===== src/rtl/cart_dl_pkg.sv =====
// Shared types and constants for the cart download controller.
// Imported by the FIFO and the top-level controller.
package cart_dl_pkg;

  localparam int CART_BYTES = 32768;

  typedef enum logic [2:0] {
    S_IDLE,
    S_LOAD,
    S_DRAIN,
    S_RST,
    S_WAIT_SKIP
  } state_e;

  typedef struct packed {
    logic [14:0] addr;
    logic [7:0]  data;
  } entry_t;

endpackage


===== src/rtl/dl_fifo.sv =====
// Small synchronous FIFO buffering ioctl bytes ahead of SDRAM writes.
// DEPTH must be a power of two so pointers wrap naturally.
module dl_fifo
  import cart_dl_pkg::*;
#(
  parameter int DEPTH = 4
) (
  input  logic                   clk_sys,
  input  logic                   reset_n,
  input  logic                   push,
  input  entry_t                 wdata,
  input  logic                   pop,
  output entry_t                 rdata,
  output logic                   full,
  output logic                   empty,
  output logic [$clog2(DEPTH):0] count
);

  localparam int AW = $clog2(DEPTH);

  entry_t        mem_q [DEPTH];
  logic [AW-1:0] wptr_q, wptr_d;
  logic [AW-1:0] rptr_q, rptr_d;
  logic [AW:0]   cnt_q, cnt_d;
  logic          do_push, do_pop;

  assign full    = cnt_q == (AW+1)'(DEPTH);
  assign empty   = cnt_q == '0;
  assign count   = cnt_q;
  assign rdata   = mem_q[rptr_q];
  assign do_push = push && !full;
  assign do_pop  = pop && !empty;

  always_comb begin
    wptr_d = wptr_q;
    rptr_d = rptr_q;
    cnt_d  = cnt_q;
    if (do_push) wptr_d = wptr_q + 1'b1;
    if (do_pop)  rptr_d = rptr_q + 1'b1;
    case ({do_push, do_pop})
      2'b10:   cnt_d = cnt_q + 1'b1;
      2'b01:   cnt_d = cnt_q - 1'b1;
      default: cnt_d = cnt_q;
    endcase
  end

  always_ff @(posedge clk_sys or negedge reset_n) begin
    if (!reset_n) begin
      wptr_q <= '0;
      rptr_q <= '0;
      cnt_q  <= '0;
      for (int i = 0; i < DEPTH; i++) mem_q[i] <= '0;
    end else begin
      wptr_q <= wptr_d;
      rptr_q <= rptr_d;
      cnt_q  <= cnt_d;
      if (do_push) mem_q[wptr_q] <= wdata;
    end
  end

endmodule


===== src/rtl/cart_dl_ctrl.sv =====
// ioctl-to-SDRAM cart loader: paced writes, port mux, cart size
// tracking and core reset sequencing with optional logo-skip reset.
module cart_dl_ctrl
  import cart_dl_pkg::*;
#(
  parameter int FIFO_DEPTH = 4,
  parameter int CART_BYTES = cart_dl_pkg::CART_BYTES,
  parameter int RESET_LEN  = 1000,
  parameter int SKIP_DELAY = 5000000
) (
  input  logic        clk_sys,
  input  logic        reset_n,
  input  logic        ioctl_download,
  input  logic        ioctl_wr,
  input  logic [24:0] ioctl_addr,
  input  logic [7:0]  ioctl_dout,
  input  logic        skip_logo,
  input  logic        user_reset,
  input  logic        cart_rd,
  input  logic [14:0] cart_addr,
  output logic [24:0] mem_addr,
  output logic [15:0] mem_din,
  output logic        mem_we,
  output logic        mem_rd,
  input  logic        mem_ack,
  output logic        core_reset,
  output logic [15:0] cart_size,
  output logic        busy,
  output logic        overflow
);

  localparam int AW = $clog2(FIFO_DEPTH);

  state_e      state_q, state_d;
  logic [31:0] timer_q, timer_d;
  logic        first_q, first_d;
  logic        pend_q, pend_d;
  logic        dl_q;
  logic [15:0] size_q, size_d;
  logic        ovf_q, ovf_d;

  logic        dl_rise, in_win, push, pop;
  logic        full, empty, busy_w;
  logic [15:0] end_addr;
  logic [AW:0] fifo_cnt;
  entry_t      head, wentry;

  assign dl_rise  = ioctl_download && !dl_q;
  assign in_win   = ioctl_addr < 25'(CART_BYTES);
  assign push     = ioctl_download && ioctl_wr && in_win;
  assign busy_w   = (state_q == S_LOAD) || (state_q == S_DRAIN);
  assign pop      = busy_w && pend_q && mem_ack;
  assign end_addr = {1'b0, ioctl_addr[14:0]} + 16'd1;
  assign wentry   = '{addr: ioctl_addr[14:0], data: ioctl_dout};

  dl_fifo #(.DEPTH(FIFO_DEPTH)) u_fifo (
    .clk_sys (clk_sys),
    .reset_n (reset_n),
    .push    (push),
    .wdata   (wentry),
    .pop     (pop),
    .rdata   (head),
    .full    (full),
    .empty   (empty),
    .count   (fifo_cnt)
  );

  always_comb begin
    size_d = dl_rise ? 16'd0 : size_q;
    ovf_d  = dl_rise ? 1'b0 : ovf_q;
    if (push && !full && end_addr > size_d) size_d = end_addr;
    if (push && full) ovf_d = 1'b1;
  end

  always_comb begin
    state_d = state_q;
    timer_d = timer_q;
    first_d = first_q;
    pend_d  = pend_q;
    if (busy_w) begin
      if (pend_q) begin
        if (mem_ack) pend_d = 1'b0;
      end else if (!empty) begin
        pend_d = 1'b1;
      end
    end
    unique case (state_q)
      S_IDLE: begin
        if (user_reset) begin
          state_d = S_RST;
          timer_d = '0;
          first_d = 1'b0;
        end
      end
      S_LOAD: begin
        if (!ioctl_download) state_d = S_DRAIN;
      end
      S_DRAIN: begin
        if (fifo_cnt == '0 && !pend_q) begin
          state_d = S_RST;
          timer_d = '0;
          first_d = 1'b1;
        end
      end
      S_RST: begin
        if (user_reset) begin
          timer_d = '0;
        end else if (timer_q == 32'(RESET_LEN - 1)) begin
          timer_d = '0;
          first_d = 1'b0;
          state_d = (first_q && skip_logo) ? S_WAIT_SKIP : S_IDLE;
        end else begin
          timer_d = timer_q + 32'd1;
        end
      end
      S_WAIT_SKIP: begin
        if (user_reset || timer_q == 32'(SKIP_DELAY - 1)) begin
          state_d = S_RST;
          timer_d = '0;
          first_d = 1'b0;
        end else begin
          timer_d = timer_q + 32'd1;
        end
      end
      default: state_d = S_IDLE;
    endcase
    // A new download pre-empts any reset or logo-skip wait
    if (dl_rise) begin
      state_d = S_LOAD;
      timer_d = '0;
      first_d = 1'b0;
    end
  end

  always_ff @(posedge clk_sys or negedge reset_n) begin
    if (!reset_n) begin
      state_q <= S_IDLE;
      timer_q <= '0;
      first_q <= 1'b0;
      pend_q  <= 1'b0;
      dl_q    <= 1'b0;
      size_q  <= '0;
      ovf_q   <= 1'b0;
    end else begin
      state_q <= state_d;
      timer_q <= timer_d;
      first_q <= first_d;
      pend_q  <= pend_d;
      dl_q    <= ioctl_download;
      size_q  <= size_d;
      ovf_q   <= ovf_d;
    end
  end

  assign busy       = busy_w;
  assign core_reset = busy_w || (state_q == S_RST);
  assign mem_we     = busy_w && pend_q;
  assign mem_rd     = !busy_w && cart_rd;
  assign mem_addr   = busy_w ? {10'b0, head.addr} : {10'b0, cart_addr};
  assign mem_din    = busy_w ? {head.data, head.data} : 16'd0;
  assign cart_size  = size_q;
  assign overflow   = ovf_q;

endmodule


===== config.mk =====
export PLATFORM = ihp-sg13g2
export DESIGN_NAME = cart_dl_ctrl
export DESIGN_NICKNAME = d
export VERILOG_FILES = /design/src/rtl/cart_dl_pkg.sv /design/src/rtl/dl_fifo.sv /design/src/rtl/cart_dl_ctrl.sv
export SDC_FILE = /design/constraint.sdc
export NUM_CORES = 1
export LEC_CHECK = 0
export ABC_AREA = 1
export BUFFER_PORTS_ARGS = -buffer_cell sg13g2_buf_2
export CAP_MARGIN = 20
export CORE_AREA = 17 17 201 204
export DETAILED_ROUTE_END_ITERATION = 8
export DIE_AREA = 0 0 218 221
export PLACE_DENSITY = 0.73
export SYNTH_ARGS = -nofsm -noshare
export SYNTH_HDL_FRONTEND = slang
export SYNTH_HIERARCHICAL = 1
export SYNTH_SLANG_ARGS = --single-unit

===== constraint.sdc =====
create_clock -name clk_sys -period 2.7 [get_ports clk_sys]
set_input_delay 0.54 -clock clk_sys [delete_from_list [all_inputs] [get_ports clk_sys]]
set_output_delay 0.54 -clock clk_sys [all_outputs]
set_load 0.01 [all_outputs]

# ---- After elaboration in Yosys (flattened, before gate mapping)
# Cells that the tools add are included.
dict set report word_totals {
  ff_bits 154
  inputBits 56
  output_inout_bits 62
  word_cells 114
}
dict set report op_classes {
  n_addsub 6
  n_lt_le_gt_ge 5
  n_eq_ne 15
  mux 39
  bitwise_logic 2
  reduce_logical 29
}
# operator count
set op_table {}
lappend op_table {{2-to-1 mux 32 bit} 6}
lappend op_table {{one-hot mux 32 bit (4 select lines)} 1}
lappend op_table {{bitwise mux 92 bit} 1}
lappend op_table {{2-to-1 mux 23 bit} 3}
lappend op_table {{2-to-1 mux 16 bit} 3}
lappend op_table {{binary-select mux 23 bit (select 2 bit)} 1}
lappend op_table {{demux 23 bit (select 2 bit)} 1}
lappend op_table {{adder 32 x 1 -> 32 bit, second input constant} 1}
lappend op_table {{== test 32 x 10 -> 1 bit, second input constant} 1}
lappend op_table {{== test 32 x 23 -> 1 bit, second input constant} 1}
lappend op_table {{< comparator 25 x 16 -> 1 bit, second input constant} 1}
lappend op_table {{2-to-1 mux 3 bit} 8}
lappend op_table {{adder 15 x 1 -> 16 bit, second input constant} 1}
lappend op_table {{greater-than comparator 16 bit} 1}
lappend op_table {{2-to-1 mux 15 bit} 1}
lappend op_table {{!= test 3 bit, second input constant} 5}
lappend op_table {{one-hot mux 3 bit (5 select lines)} 1}
lappend op_table {{logical AND 1 bit} 13}
lappend op_table {{AND reduction 6 bit} 2}
lappend op_table {{2-to-1 mux 1 bit} 11}
lappend op_table {{== test 3 x 2 -> 1 bit, second input constant} 2}
lappend op_table {{== test 3 bit, second input constant} 2}
lappend op_table {{greater-or-equal comparator 3 bit, second input constant} 2}
lappend op_table {{logical NOT 3 bit} 2}
lappend op_table {{other kinds (16)} 25}

# ---- Logic depth before layout (Yosys ltp)
# Gate-level depths: netlist of run 1.
dict set report depth {
  ltp_word 7
  depth_mapped 23
  depth_no_buf 22
}

# ---- Modules after synthesis
# The synthesis of run 1 kept the hierarchy.
# module instances cells_each area_each_um2 seq_area_each_um2
set modules_own_cells {}
lappend modules_own_cells {dl_fifo 1 497 8281.9 4849.9}
lappend modules_own_cells {cart_dl_ctrl 1 520 6780.2 2694.4}

# ---- Worst setup path after synthesis of run 1
# Ideal clock, no wire load.
dict set report synth_timing {
  path_type {in2reg}
  startpoint {input ioctl_addr[2]}
  endpoint {register size_q[5] (netlist: cart_size[5])}
  setup_time_ns 0.118
  arrival_time_ns 2.150
  required_ns 2.582
  path_slack_ns 0.432
  cell_stages 19
  path_buffers 1
  path_cell_list {nand3_1 > nor2b_2 > nand3_1 > nor2b_2 > nand2_2 > nor2b_2 > nand3_1 > nand3b_1 > nor2_2 > nand2_2 > nand2_1 > o21ai_1 > nor2_2 > nand2_2 > nand2_2 > nand2_2 > buf_8 > nand2_2 > nand2_2}
}
dict set report synth_via {
  elab_chain_cells 5
  word_cells_on_any_way 7
  cone_classes {1 x add/sub; 2 x order compare; 1 x mux; 3 x reduce/logical}
}
# item line_no
set synth_rtl {}
lappend synth_rtl {{start: declaration} cart_dl_ctrl.sv:15} ;# input logic [24:0] ioctl_addr,
lappend synth_rtl {{branches (longest 4 deep; another with adder 15 x 1 -> 16 bit)} n/a}
lappend synth_rtl {{2-to-1 mux 16 bit (*)} cart_dl_ctrl.sv:71} ;# if (push && !full && end_addr > size_d) size_d = end_addr;
lappend synth_rtl {{named net size_d[5]} cart_dl_ctrl.sv:39} ;# logic [15:0] size_q, size_d;
lappend synth_rtl {{end signal: assignment} cart_dl_ctrl.sv:150} ;# size_q <= size_d;
lappend synth_rtl {{end: declaration} cart_dl_ctrl.sv:39}
# Mark *: on every way through the listed nets, which the timed path passes.
# A chain may end at the register's enable or synchronous reset.

# ---- Final worst setup path of run 1
dict set report layout_timing {
  startpoint {input ioctl_addr[1]}
  endpoint {register size_q[13] (netlist: cart_size[13])}
}
# The elaborated chain is that of the path after synthesis.

==> results of run 1 <==
==> power by group <==
part	switching, mW	internal, mW
registers	0.0568	3.20
clock network	0.784	1.76
logic	0.879	0.542
total	1.72	5.50
==> sequential cells by signal (all words and copies together) (netlist names) <==
signal         flops
dl_q               1
pend_q             1
u_fifo/rptr_q      2
first_q            1
overflow           1
u_fifo/mem_q      92
u_fifo/count       3
u_fifo/wptr_q      2
state_q            3
timer_q           32
cart_size         16
==> cell usage after synthesis (9+ instances only) <==
library cell  number  area, um^2
buf_8              9       212.3
xnor2_1           10       145.2
nor2b_1           17       154.2
inv_1            102       555.2
a22oi_1           28       303.8
mux2_1            16       290.3
nand4_1           10       108.9
nand3_1           48       435.5
nor2_1            53       384.7
nand2_2           26       283.0
o21ai_1          119        1080
nor4_1             9       97.98
nor3_1            27       244.9
buf_4             15       217.7
buf_1             42       304.8
dfrbpq_1         154        7544
a21oi_1           63       571.5
nand2_1          233        1691
==> final cells by class <==
cell class | count | area [um^2]
fillers | 1907 | 15670
flip-flops and latches | 154 | 7544
multi-input cells | 693 | 6211
repair buffers | 201 | 1664
clock buffers | 49 | 1504
inverters | 103 | 566.1
tie cells | 10 | 72.58
clock inverters | 6 | 32.66
==> worst max-delay path by stage <==
stage          slack [ns]     startpoint            end  depth (start not counted)
2_1_floorplan        0.43  ioctl_addr[2]   cart_size[5]                         19
3_3_place_gp         0.05  ioctl_addr[0]  cart_size[13]                         18
3_5_place_dp        -0.05  ioctl_addr[1]  cart_size[13]                         21
4_1_cts              0.34  ioctl_addr[0]  cart_size[13]                         21
5_1_grt              0.15     timer_q[0]    timer_q[31]                         17
6_report             0.33  ioctl_addr[1]  cart_size[13]                         21
==> worst register-to-register path: cells and delay by family (launching register included) <==
family / cells / stage delay, ns
buffers and inverters: 1 / 0.09
and+or+nand+nor: 14 / 1.85
DFF: 1 / 0.20
AOI/OAI and AO/OA: 1 / 0.06
==> kinds of logic after synthesis <==
family                    Yosys count
and+or+nand+nor                   447
AOI/OAI and AO/OA                 214
buffers and inverters             169
DFF                               154
xor gates and xnor gates           16
muxes                              16
other                               1
==> metal layers <==
metal   vias to the layer above  GRT usage (%)  wire length (um)
Metal4                        0         0.1668               902
Metal3                      154          13.36             13250
Metal1                     3836              -                 -
Metal5                        -              0                 0
Metal2                     3316          20.59             15750
==> flow_summary.yaml, run 1 <==
status:
  status: "finished with violations"
  violations: "fanout limit"
job:
  maxCapViolations: 0
worst_setup_path:
  cp_max_fo: 8
  max_stage_delay_ns: 0.21
  crit_family: "simple AND/OR/NAND/NOR gates"
  rr_startpoint: "timer_q[0]"
  path_buf_inv: 3
  r2r_slack_ns: 0.37
  worstSetupPathType: "in -> reg"
  cp_data_required_time_ns: 2.95
  r2r_cells: 16
  path_cells: "buf_2, nand3_1, nor2b_2, nand3_1, nor2b_2, nand2_2, nor2b_2, nand3_1, nand3b_1, nor2_2, nand2_2, inv_4, nor2_2, nor2_2, nor2_2, nand2_2, nand2_2, nand2_2, buf_1, nand2_2, nand2_2"
  arrival_ns: 2.62
  crit_path_frequent_cell: "nand2_2"
  worstReg2RegEnd: "timer_q[29]"
  cpMaxStageDelayCell: "buf_1"
  endpoint_kind: "flip-flop"
  cp-start-kind: "input port"
placed_design:
  placedCellCount: 1161
  placed_area_mm2: 0.01606
  place.gp.congestion: 0.5489
  dp_worst_setup_slack_ns: -0.04530
  portBuffers: 107
  dp_hpwl_um: 23170
yosys:
  synth_compound_area_share_pct: 13.35
  ys_ff_latch: 154
  synth-seq-area-share_pct: 50.09
  synth_comb_area_leader: "simple AND/OR/NAND/NOR gates"
  ys.flop_type: "dfrbpq_1"
  synth.avg_cell_area_um2: 14.81
  postSynthCellCount: 1017
  yosys.area_share.simple_pct: 24.41
  yosys.area_share.xor_xnor_pct: 1.542
  synth_cell_types: 31
  synthMuxAreaShare_pct: 1.927
  yosys_warnings: 4
  synth_area_mm2: 0.01506
drt:
  dr.pass1.iters: 4
  drtAntennaViolNets: 0
  routed_wl_um: 29900
  drt_iter0_markers: 318
  vias_per_cell: 6.008
  vias: 7306
  routedWlPerCell_um: 24.59
  drc: 0
worst_hold_path:
  hold_path.class: "in -> reg"
  min_delay_worst_endpoint: "dl_q"
  holdCritStartpoint: "ioctl_download"
  holdPathStages: 1
clocking:
  path_clk_slew_ns: 0.03
  cts_max_level: 5
  cts_tree: "done"
  clock_latency_ns: 0.37
  postCtsSetupBuffers: 0
  ctsHoldBuffers: 0
  cts_made_buffers: 49
  cts_sinks: 154
  cts_resized: 0
  clockBufferDepth: 3
  cts_root_buffer: "buf_8"
finish:
  drive_gt1_share_pct: 16.61
  n_antenna_cell: 0
  layout.nets: 1268
  fin_util_pct: 52.89
  fin_area_mm2: 0.01759
  final_common_cell: "nand2_1"
  finalNonFillerCells: 1216
  syn2layout_area_growth_pct: 16.80
  mostFrequentLayoutCells: "nand2_1 (233), dfrbpq_1 (154), o21ai_1 (119)"
die:
  ioPinCount: 118
  die_w_um: 218
  die_area_mm2: 0.04818
  core-area_mm2: 0.03327
  initial_core_util_pct: 45.28
  rows: 48
  nWellTaps: 0
  die-height_um: 221
global_routing:
  grt_use_total_pct: 8.314
  grt_pass1_wl_um: 47150
  grt_pass1_vias: 7424
  grt_max_degree: 17
  antenna_found_initial: 0
  gr-total-overflow: 0
sta:
  period_minus_slack_ns: 2.368
  fanout_violations: 1
  relSlewSlack_pct: 86.26
  holdWs_ns: 0.2710
  fin_skew_ns: 0.01035
  rsz0062_at_grt: "no"
  period_share_pct: 87.72
  drv_slew: 0
  worstMarginPinSlew_ns: 0.3445
  finalSetupTns_ns: 0
  finalHoldViolations: 0
  setup_viol: 0
  setup_slack_ns: 0.3316
  max_freq_mhz: 422.2
power_and_ir_drop:
  power_density_mw_per_mm2: 410.6
  leakagePower_nw: 1074
  ir_drop_v: 0.008679
  power_mw: 7.224
Power figures use the tool's default switching activity.
==> run 2, diff against run 1 <==
--- a/config.mk
+++ b/config.mk
@@ -5,13 +5,12 @@
 export SDC_FILE = /design/constraint.sdc
 export NUM_CORES = 1
 export LEC_CHECK = 0
-export ABC_AREA = 1
 export BUFFER_PORTS_ARGS = -buffer_cell sg13g2_buf_2
 export CAP_MARGIN = 20
-export CORE_AREA = 17 17 201 204
+export CORE_AREA = 17 17 206 209
 export DETAILED_ROUTE_END_ITERATION = 8
-export DIE_AREA = 0 0 218 221
-export PLACE_DENSITY = 0.73
+export DIE_AREA = 0 0 223 226
+export PLACE_DENSITY = 0.72
 export SYNTH_ARGS = -nofsm -noshare
 export SYNTH_HDL_FRONTEND = slang
 export SYNTH_HIERARCHICAL = 1
==> run 2 against run 1 <==
Against the previous run: the run still ends with fanout limit unresolved; final area up 3.2%; critical path depth is 15 lower; clock skew fell by 0.0062 ns; setup slack got worse by 0.0069 ns; largest power group unchanged; critical path type is now reg -> out; cell count shrank 16%; global-route usage down 0.24 points.
==> flow_summary.yaml, run 2 <==
status:
  status: "finished with violations"
  violations: "fanout limit"
yosys:
  ys.flop_type: "dfrbpq_1"
  synth_top_area_cell: "dfrbpq_1"
  yosysMostFrequentCell: "dfrbpq_1"
  synth_area_leaders: "dfrbpq_1 (48%), mux2_1 (12%), mux4_1 (5.5%), o21ai_1 (4.4%), nand3_1 (2.4%)"
  synth-seq-area-share_pct: 47.77
  synth_top_area_share_pct: 47.77
  synth_cell_types: 38
  synth_common_cells: "dfrbpq_1 (154), mux2_1 (106), o21ai_1 (77)"
  ys_ff_latch: 154
  synth.avg_cell_area_um2: 18.78
  synth_area_mm2: 0.01579
  postSynthCellCount: 841
  yosys_warnings: 4
sta:
  fanout_violations: 1
  setup_viol: 0
  finalHoldViolations: 0
  fin_skew_ns: 0.004121
  period_share_pct: 87.97
  drv_slew: 0
  period_minus_slack_ns: 2.375
  rsz0062_at_grt: "no"
  worstMarginPinSlew_ns: 0.6806
  finalSetupTns_ns: 0
  setup_slack_ns: 0.3247
  relSlewSlack_pct: 72.86
  max_freq_mhz: 421.0
die:
  die_area_mm2: 0.05040
  nWellTaps: 0
  initial_core_util_pct: 44.30
  die_w_um: 223
  die-height_um: 226
  core-area_mm2: 0.03565
  ioPinCount: 118
  rows: 50
worst_setup_path:
  worstSetupPathType: "reg -> out"
  cp_max_fo: 8
  endpoint_kind: "primary output"
  cp-start-kind: "flip-flop"
  arrival_ns: 1.84
  r2r_slack_ns: 0.59
  cp_data_required_time_ns: 2.16
global_routing:
  grt_max_degree: 17
  grt_use_total_pct: 8.069
  antenna_found_initial: 0
  grt_pass1_vias: 7051
  gr-total-overflow: 0
  grt_pass1_wl_um: 47900
placed_design:
  placed_area_mm2: 0.01662
  placedCellCount: 964
  dp_worst_setup_slack_ns: 0.2506
  portBuffers: 107
  place.gp.congestion: 0.5036
  dp_hpwl_um: 22870
clocking:
  cts_tree: "done"
  cts_max_level: 5
  cts_sinks: 154
  cts_made_buffers: 49
  clockBufferDepth: 3
  postCtsSetupBuffers: 0
  cts_root_buffer: "buf_8"
  path_clk_slew_ns: 0.03
  clock_latency_ns: 0.37
  cts_resized: 0
  ctsHoldBuffers: 0
finish:
  regMostFlops: "u_fifo/mem_q"
  layout.nets: 1071
  mostFrequentLayoutCells: "dfrbpq_1 (154), buf_2 (112), mux2_1 (106)"
  fin_area_mm2: 0.01815
  finalNonFillerCells: 1019
  syn2layout_area_growth_pct: 14.96
  n_antenna_cell: 0
  largest_register_ffs: 92
  drive_gt1_share_pct: 17.66
  final_common_cell: "dfrbpq_1"
  fin_util_pct: 50.92
drt:
  drt_iter0_markers: 477
  drc: 0
  drtAntennaViolNets: 0
  routed_wl_um: 30760
  vias: 6712
  vias_per_cell: 6.587
  routedWlPerCell_um: 30.18
  dr.pass1.iters: 4
power_and_ir_drop:
  leakagePower_nw: 1209
  power_density_mw_per_mm2: 367.9
  ir_drop_v: 0.01380
worst_hold_path:
  hold_path.class: "in -> reg"
job:
  maxCapViolations: 0
## run 2: path summary, 6_finish.rpt
| path | start | endpoint | cells past startpoint |
|---|---|---|---|
| max | state_q[1] | mem_din[13] | 6 |
| min | ioctl_download | dl_q | 1 |
| max reg2reg | timer_q[2] | timer_q[30] | 10 |
| min reg2reg | timer_q[1] | timer_q[1] | 1 |
| max in group asynchronous | reset_n | u_fifo/mem_q[28] | 4 |
| min in group asynchronous | reset_n | u_fifo/mem_q[87] | 1 |
## run 2: area by class of cell
type / count / area, um^2
tie cells: 10 / 72.58
repair buffers: 196 / 1626
multi-input cells: 577 / 7229
flip-flops and latches: 154 / 7544
clock buffers: 49 / 1504
fillers: 1959 / 17500
inverters: 27 / 147.0
clock inverters: 6 / 32.66
## run 2: power breakdown
group | total, mW | internal (mW) | switching (mW)
registers | 3.20 | 3.17 | 0.0356
logic | 0.928 | 0.399 | 0.529
clock network | 2.55 | 1.76 | 0.788
total | 6.68 | 5.33 | 1.35
## run 2: routing by layer
metal | share of wire, % | routed length, um | up-vias | GRT usage (%)
Metal4 | 2.5 | 754 | 0 | 0.05978
Metal5 | 0 | 0 | - | 0
Metal1 | - | - | 3455 | -
Metal2 | 53 | 16330 | 3113 | 19.64
Metal3 | 44 | 13670 | 144 | 13.15
## run 2: worst max-delay path, cell delays in order, from the launching register on
cell and delay [ns]:
dfrbpq_1 0.24, xnor2_1 0.12, nor2_1 0.52, buf_2 0.29, buf_1 0.10, and2_1 0.10, buf_2 0.09
## run 2: cells by family after synthesis
| family | share of synthesized area [%] |
|---|---|
| AOI/OAI and AO/OA | 8.856 |
| xor gates and xnor gates | 2.849 |
| buffers and inverters | 6.411 |
| DFF | 47.77 |
| muxes | 18.11 |
| other | 0.04596 |
| and+or+nand+nor | 15.96 |
## run 2: per-stage QoR
stage,hold WS [ns],total power [mW]
CTS,0.3020,6.704
finish,0.3133,6.680
floorplan,0.2825,3.797
global route,0.2950,6.893
detailed placement,0.3032,4.154
global placement,0.3020,4.140
==> run 3, diff against run 2 <==
--- a/config.mk
+++ b/config.mk
@@ -11,6 +11,7 @@
 export DETAILED_ROUTE_END_ITERATION = 8
 export DIE_AREA = 0 0 223 226
 export PLACE_DENSITY = 0.72
+export RECOVER_POWER = 50
 export SYNTH_ARGS = -nofsm -noshare
 export SYNTH_HDL_FRONTEND = slang
 export SYNTH_HIERARCHICAL = 1
==> run 3 against run 2 <==
Against the previous run: the flow still finishes with violations (fanout limit); die area unchanged; largest power group unchanged; maximum frequency decreased by 0.70%; register-to-register slack got worse by 0.05 ns; critical path depth unchanged; largest cell class unchanged; clock skew is 0.00083 ns higher; setup slack worse by 0.017 ns; sequential share of layout area increased by 0.10 points; count of clock-buffer cells in the layout is the same; first-iteration DRC count increased by 0.42%; power barely moved.
==> flow_summary.yaml, run 3 (same netlist as run 2, synthesis figures left out) <==
finish:
  n_antenna_cell: 0
  syn2layout_area_growth_pct: 14.67
  drive_gt1_share_pct: 15.51
  largest_register_ffs: 92
  fin_util_pct: 50.79
  fin_area_mm2: 0.01811
  regMostFlops: "u_fifo/mem_q"
  final_common_cell: "dfrbpq_1"
  mostFrequentLayoutCells: "dfrbpq_1 (154), mux2_1 (106), buf_1 (105)"
  layout.nets: 1071
global_routing:
  grt_pass1_vias: 7051
  gr-total-overflow: 0
  grt_use_total_pct: 8.069
  grt_max_degree: 17
  grt_pass1_wl_um: 47900
  antenna_found_initial: 0
clocking:
  clockBufferDepth: 3
  cts_resized: 0
  clock_latency_ns: 0.37
  postCtsSetupBuffers: 0
  ctsHoldBuffers: 0
  cts_sinks: 154
  cts_max_level: 5
  cts_tree: "done"
  path_clk_slew_ns: 0.03
  cts_root_buffer: "buf_8"
  cts_made_buffers: 49
job:
  maxCapViolations: 0
worst_setup_path:
  arrival_ns: 1.85
  endpoint_kind: "primary output"
  cp-start-kind: "flip-flop"
  worstSetupPathType: "reg -> out"
  cp_data_required_time_ns: 2.16
  cp_max_fo: 8
  worstReg2RegEnd: "timer_q[30]"
  r2r_slack_ns: 0.54
  r2r_cells: 10
  rr_startpoint: "timer_q[2]"
power_and_ir_drop:
  ir_drop_v: 0.008653
  power_density_mw_per_mm2: 369.0
  leakagePower_nw: 1210
drt:
  drtAntennaViolNets: 0
  drc: 0
  dr_wl_metal4_um: 732
  wl_metal3_um: 13690
  vias_per_cell: 6.591
  vias: 6716
  drt_iter0_markers: 479
  routedWlPerCell_um: 30.16
  metal2Wirelength_um: 16310
  dr.pass1.iters: 4
  routed_wl_um: 30740
placed_design:
  placed_area_mm2: 0.01662
  portBuffers: 107
  place.gp.congestion: 0.5036
  dp_worst_setup_slack_ns: 0.2506
  dp_hpwl_um: 22870
sta:
  worstMarginPinSlew_ns: 0.6964
  period_minus_slack_ns: 2.392
  relSlewSlack_pct: 72.22
  finalSetupTns_ns: 0
  rsz0062_at_grt: "no"
  setup_slack_ns: 0.3080
  period_share_pct: 88.59
  max_freq_mhz: 418.1
  fin_skew_ns: 0.004952
  fanout_violations: 1
  finalHoldViolations: 0
  drv_slew: 0
  setup_viol: 0
worst_hold_path:
  holdPathStages: 1
  holdCritStartpoint: "u_fifo/mem_q[59]"
  min_delay_worst_endpoint: "u_fifo/mem_q[59]"
  hold_path.class: "reg -> reg"
die:
  die_w_um: 223
  die_area_mm2: 0.05040
  die-height_um: 226
  nWellTaps: 0
  core-area_mm2: 0.03565
  ioPinCount: 118
  initial_core_util_pct: 44.30
  rows: 50
status:
  violations: "fanout limit"
  status: "finished with violations"
## run 3: per-layer routing
layer | GRT usage, % | up-vias | part of all wire [%]
Metal2 | 19.64 | 3115 | 53
Metal3 | 13.15 | 144 | 45
Metal5 | 0 | - | 0.0033
Metal1 | - | 3455 | -
Metal4 | 0.05978 | 2 | 2.4
## run 3: how the worst max path moves through the flow
stage                   from            end  slack (ns)  cells past startpoint
6_report          state_q[1]    mem_din[13]        0.31                      6
5_1_grt           state_q[1]    mem_din[14]        0.13                      6
4_1_cts           state_q[1]    mem_din[13]        0.23                      6
3_5_place_dp   ioctl_addr[2]   cart_size[3]        0.25                     12
3_3_place_gp   ioctl_addr[2]   cart_size[2]        0.34                     12
2_1_floorplan  ioctl_addr[2]  cart_size[10]        0.65                     14
## run 3: through the flow
stage          hold WS (ns)  cells  power, mW
2_1_floorplan        0.2825    850      3.797
3_3_place_gp         0.3020    964      4.140
3_5_place_dp         0.3032    964      4.154
4_1_cts              0.3020   1019      6.704
5_1_grt              0.3227   1019      6.893
6_report             0.3152   1019      6.683
## run 3: power by group
part	switching (mW)	internal (mW)
logic	0.530	0.398
registers	0.0346	3.17
clock network	0.791	1.76
## run 3: worst max-delay path, stage by stage (launching register included)
cell      delay (ns)
dfrbpq_1        0.24
xnor2_1         0.12
nor2_1          0.53
buf_2           0.30
buf_1           0.10
and2_1          0.10
buf_2           0.09
## run 3: area by class of cell
| type | instances | area [um^2] |
|---|---|---|
| multi-input cells | 577 | 7221 |
| repair buffers | 196 | 1588 |
| clock buffers | 49 | 1504 |
| inverters | 27 | 147.0 |
| fillers | 1963 | 17540 |
| tie cells | 10 | 72.58 |
| flip-flops and latches | 154 | 7544 |
| clock inverters | 6 | 32.66 |
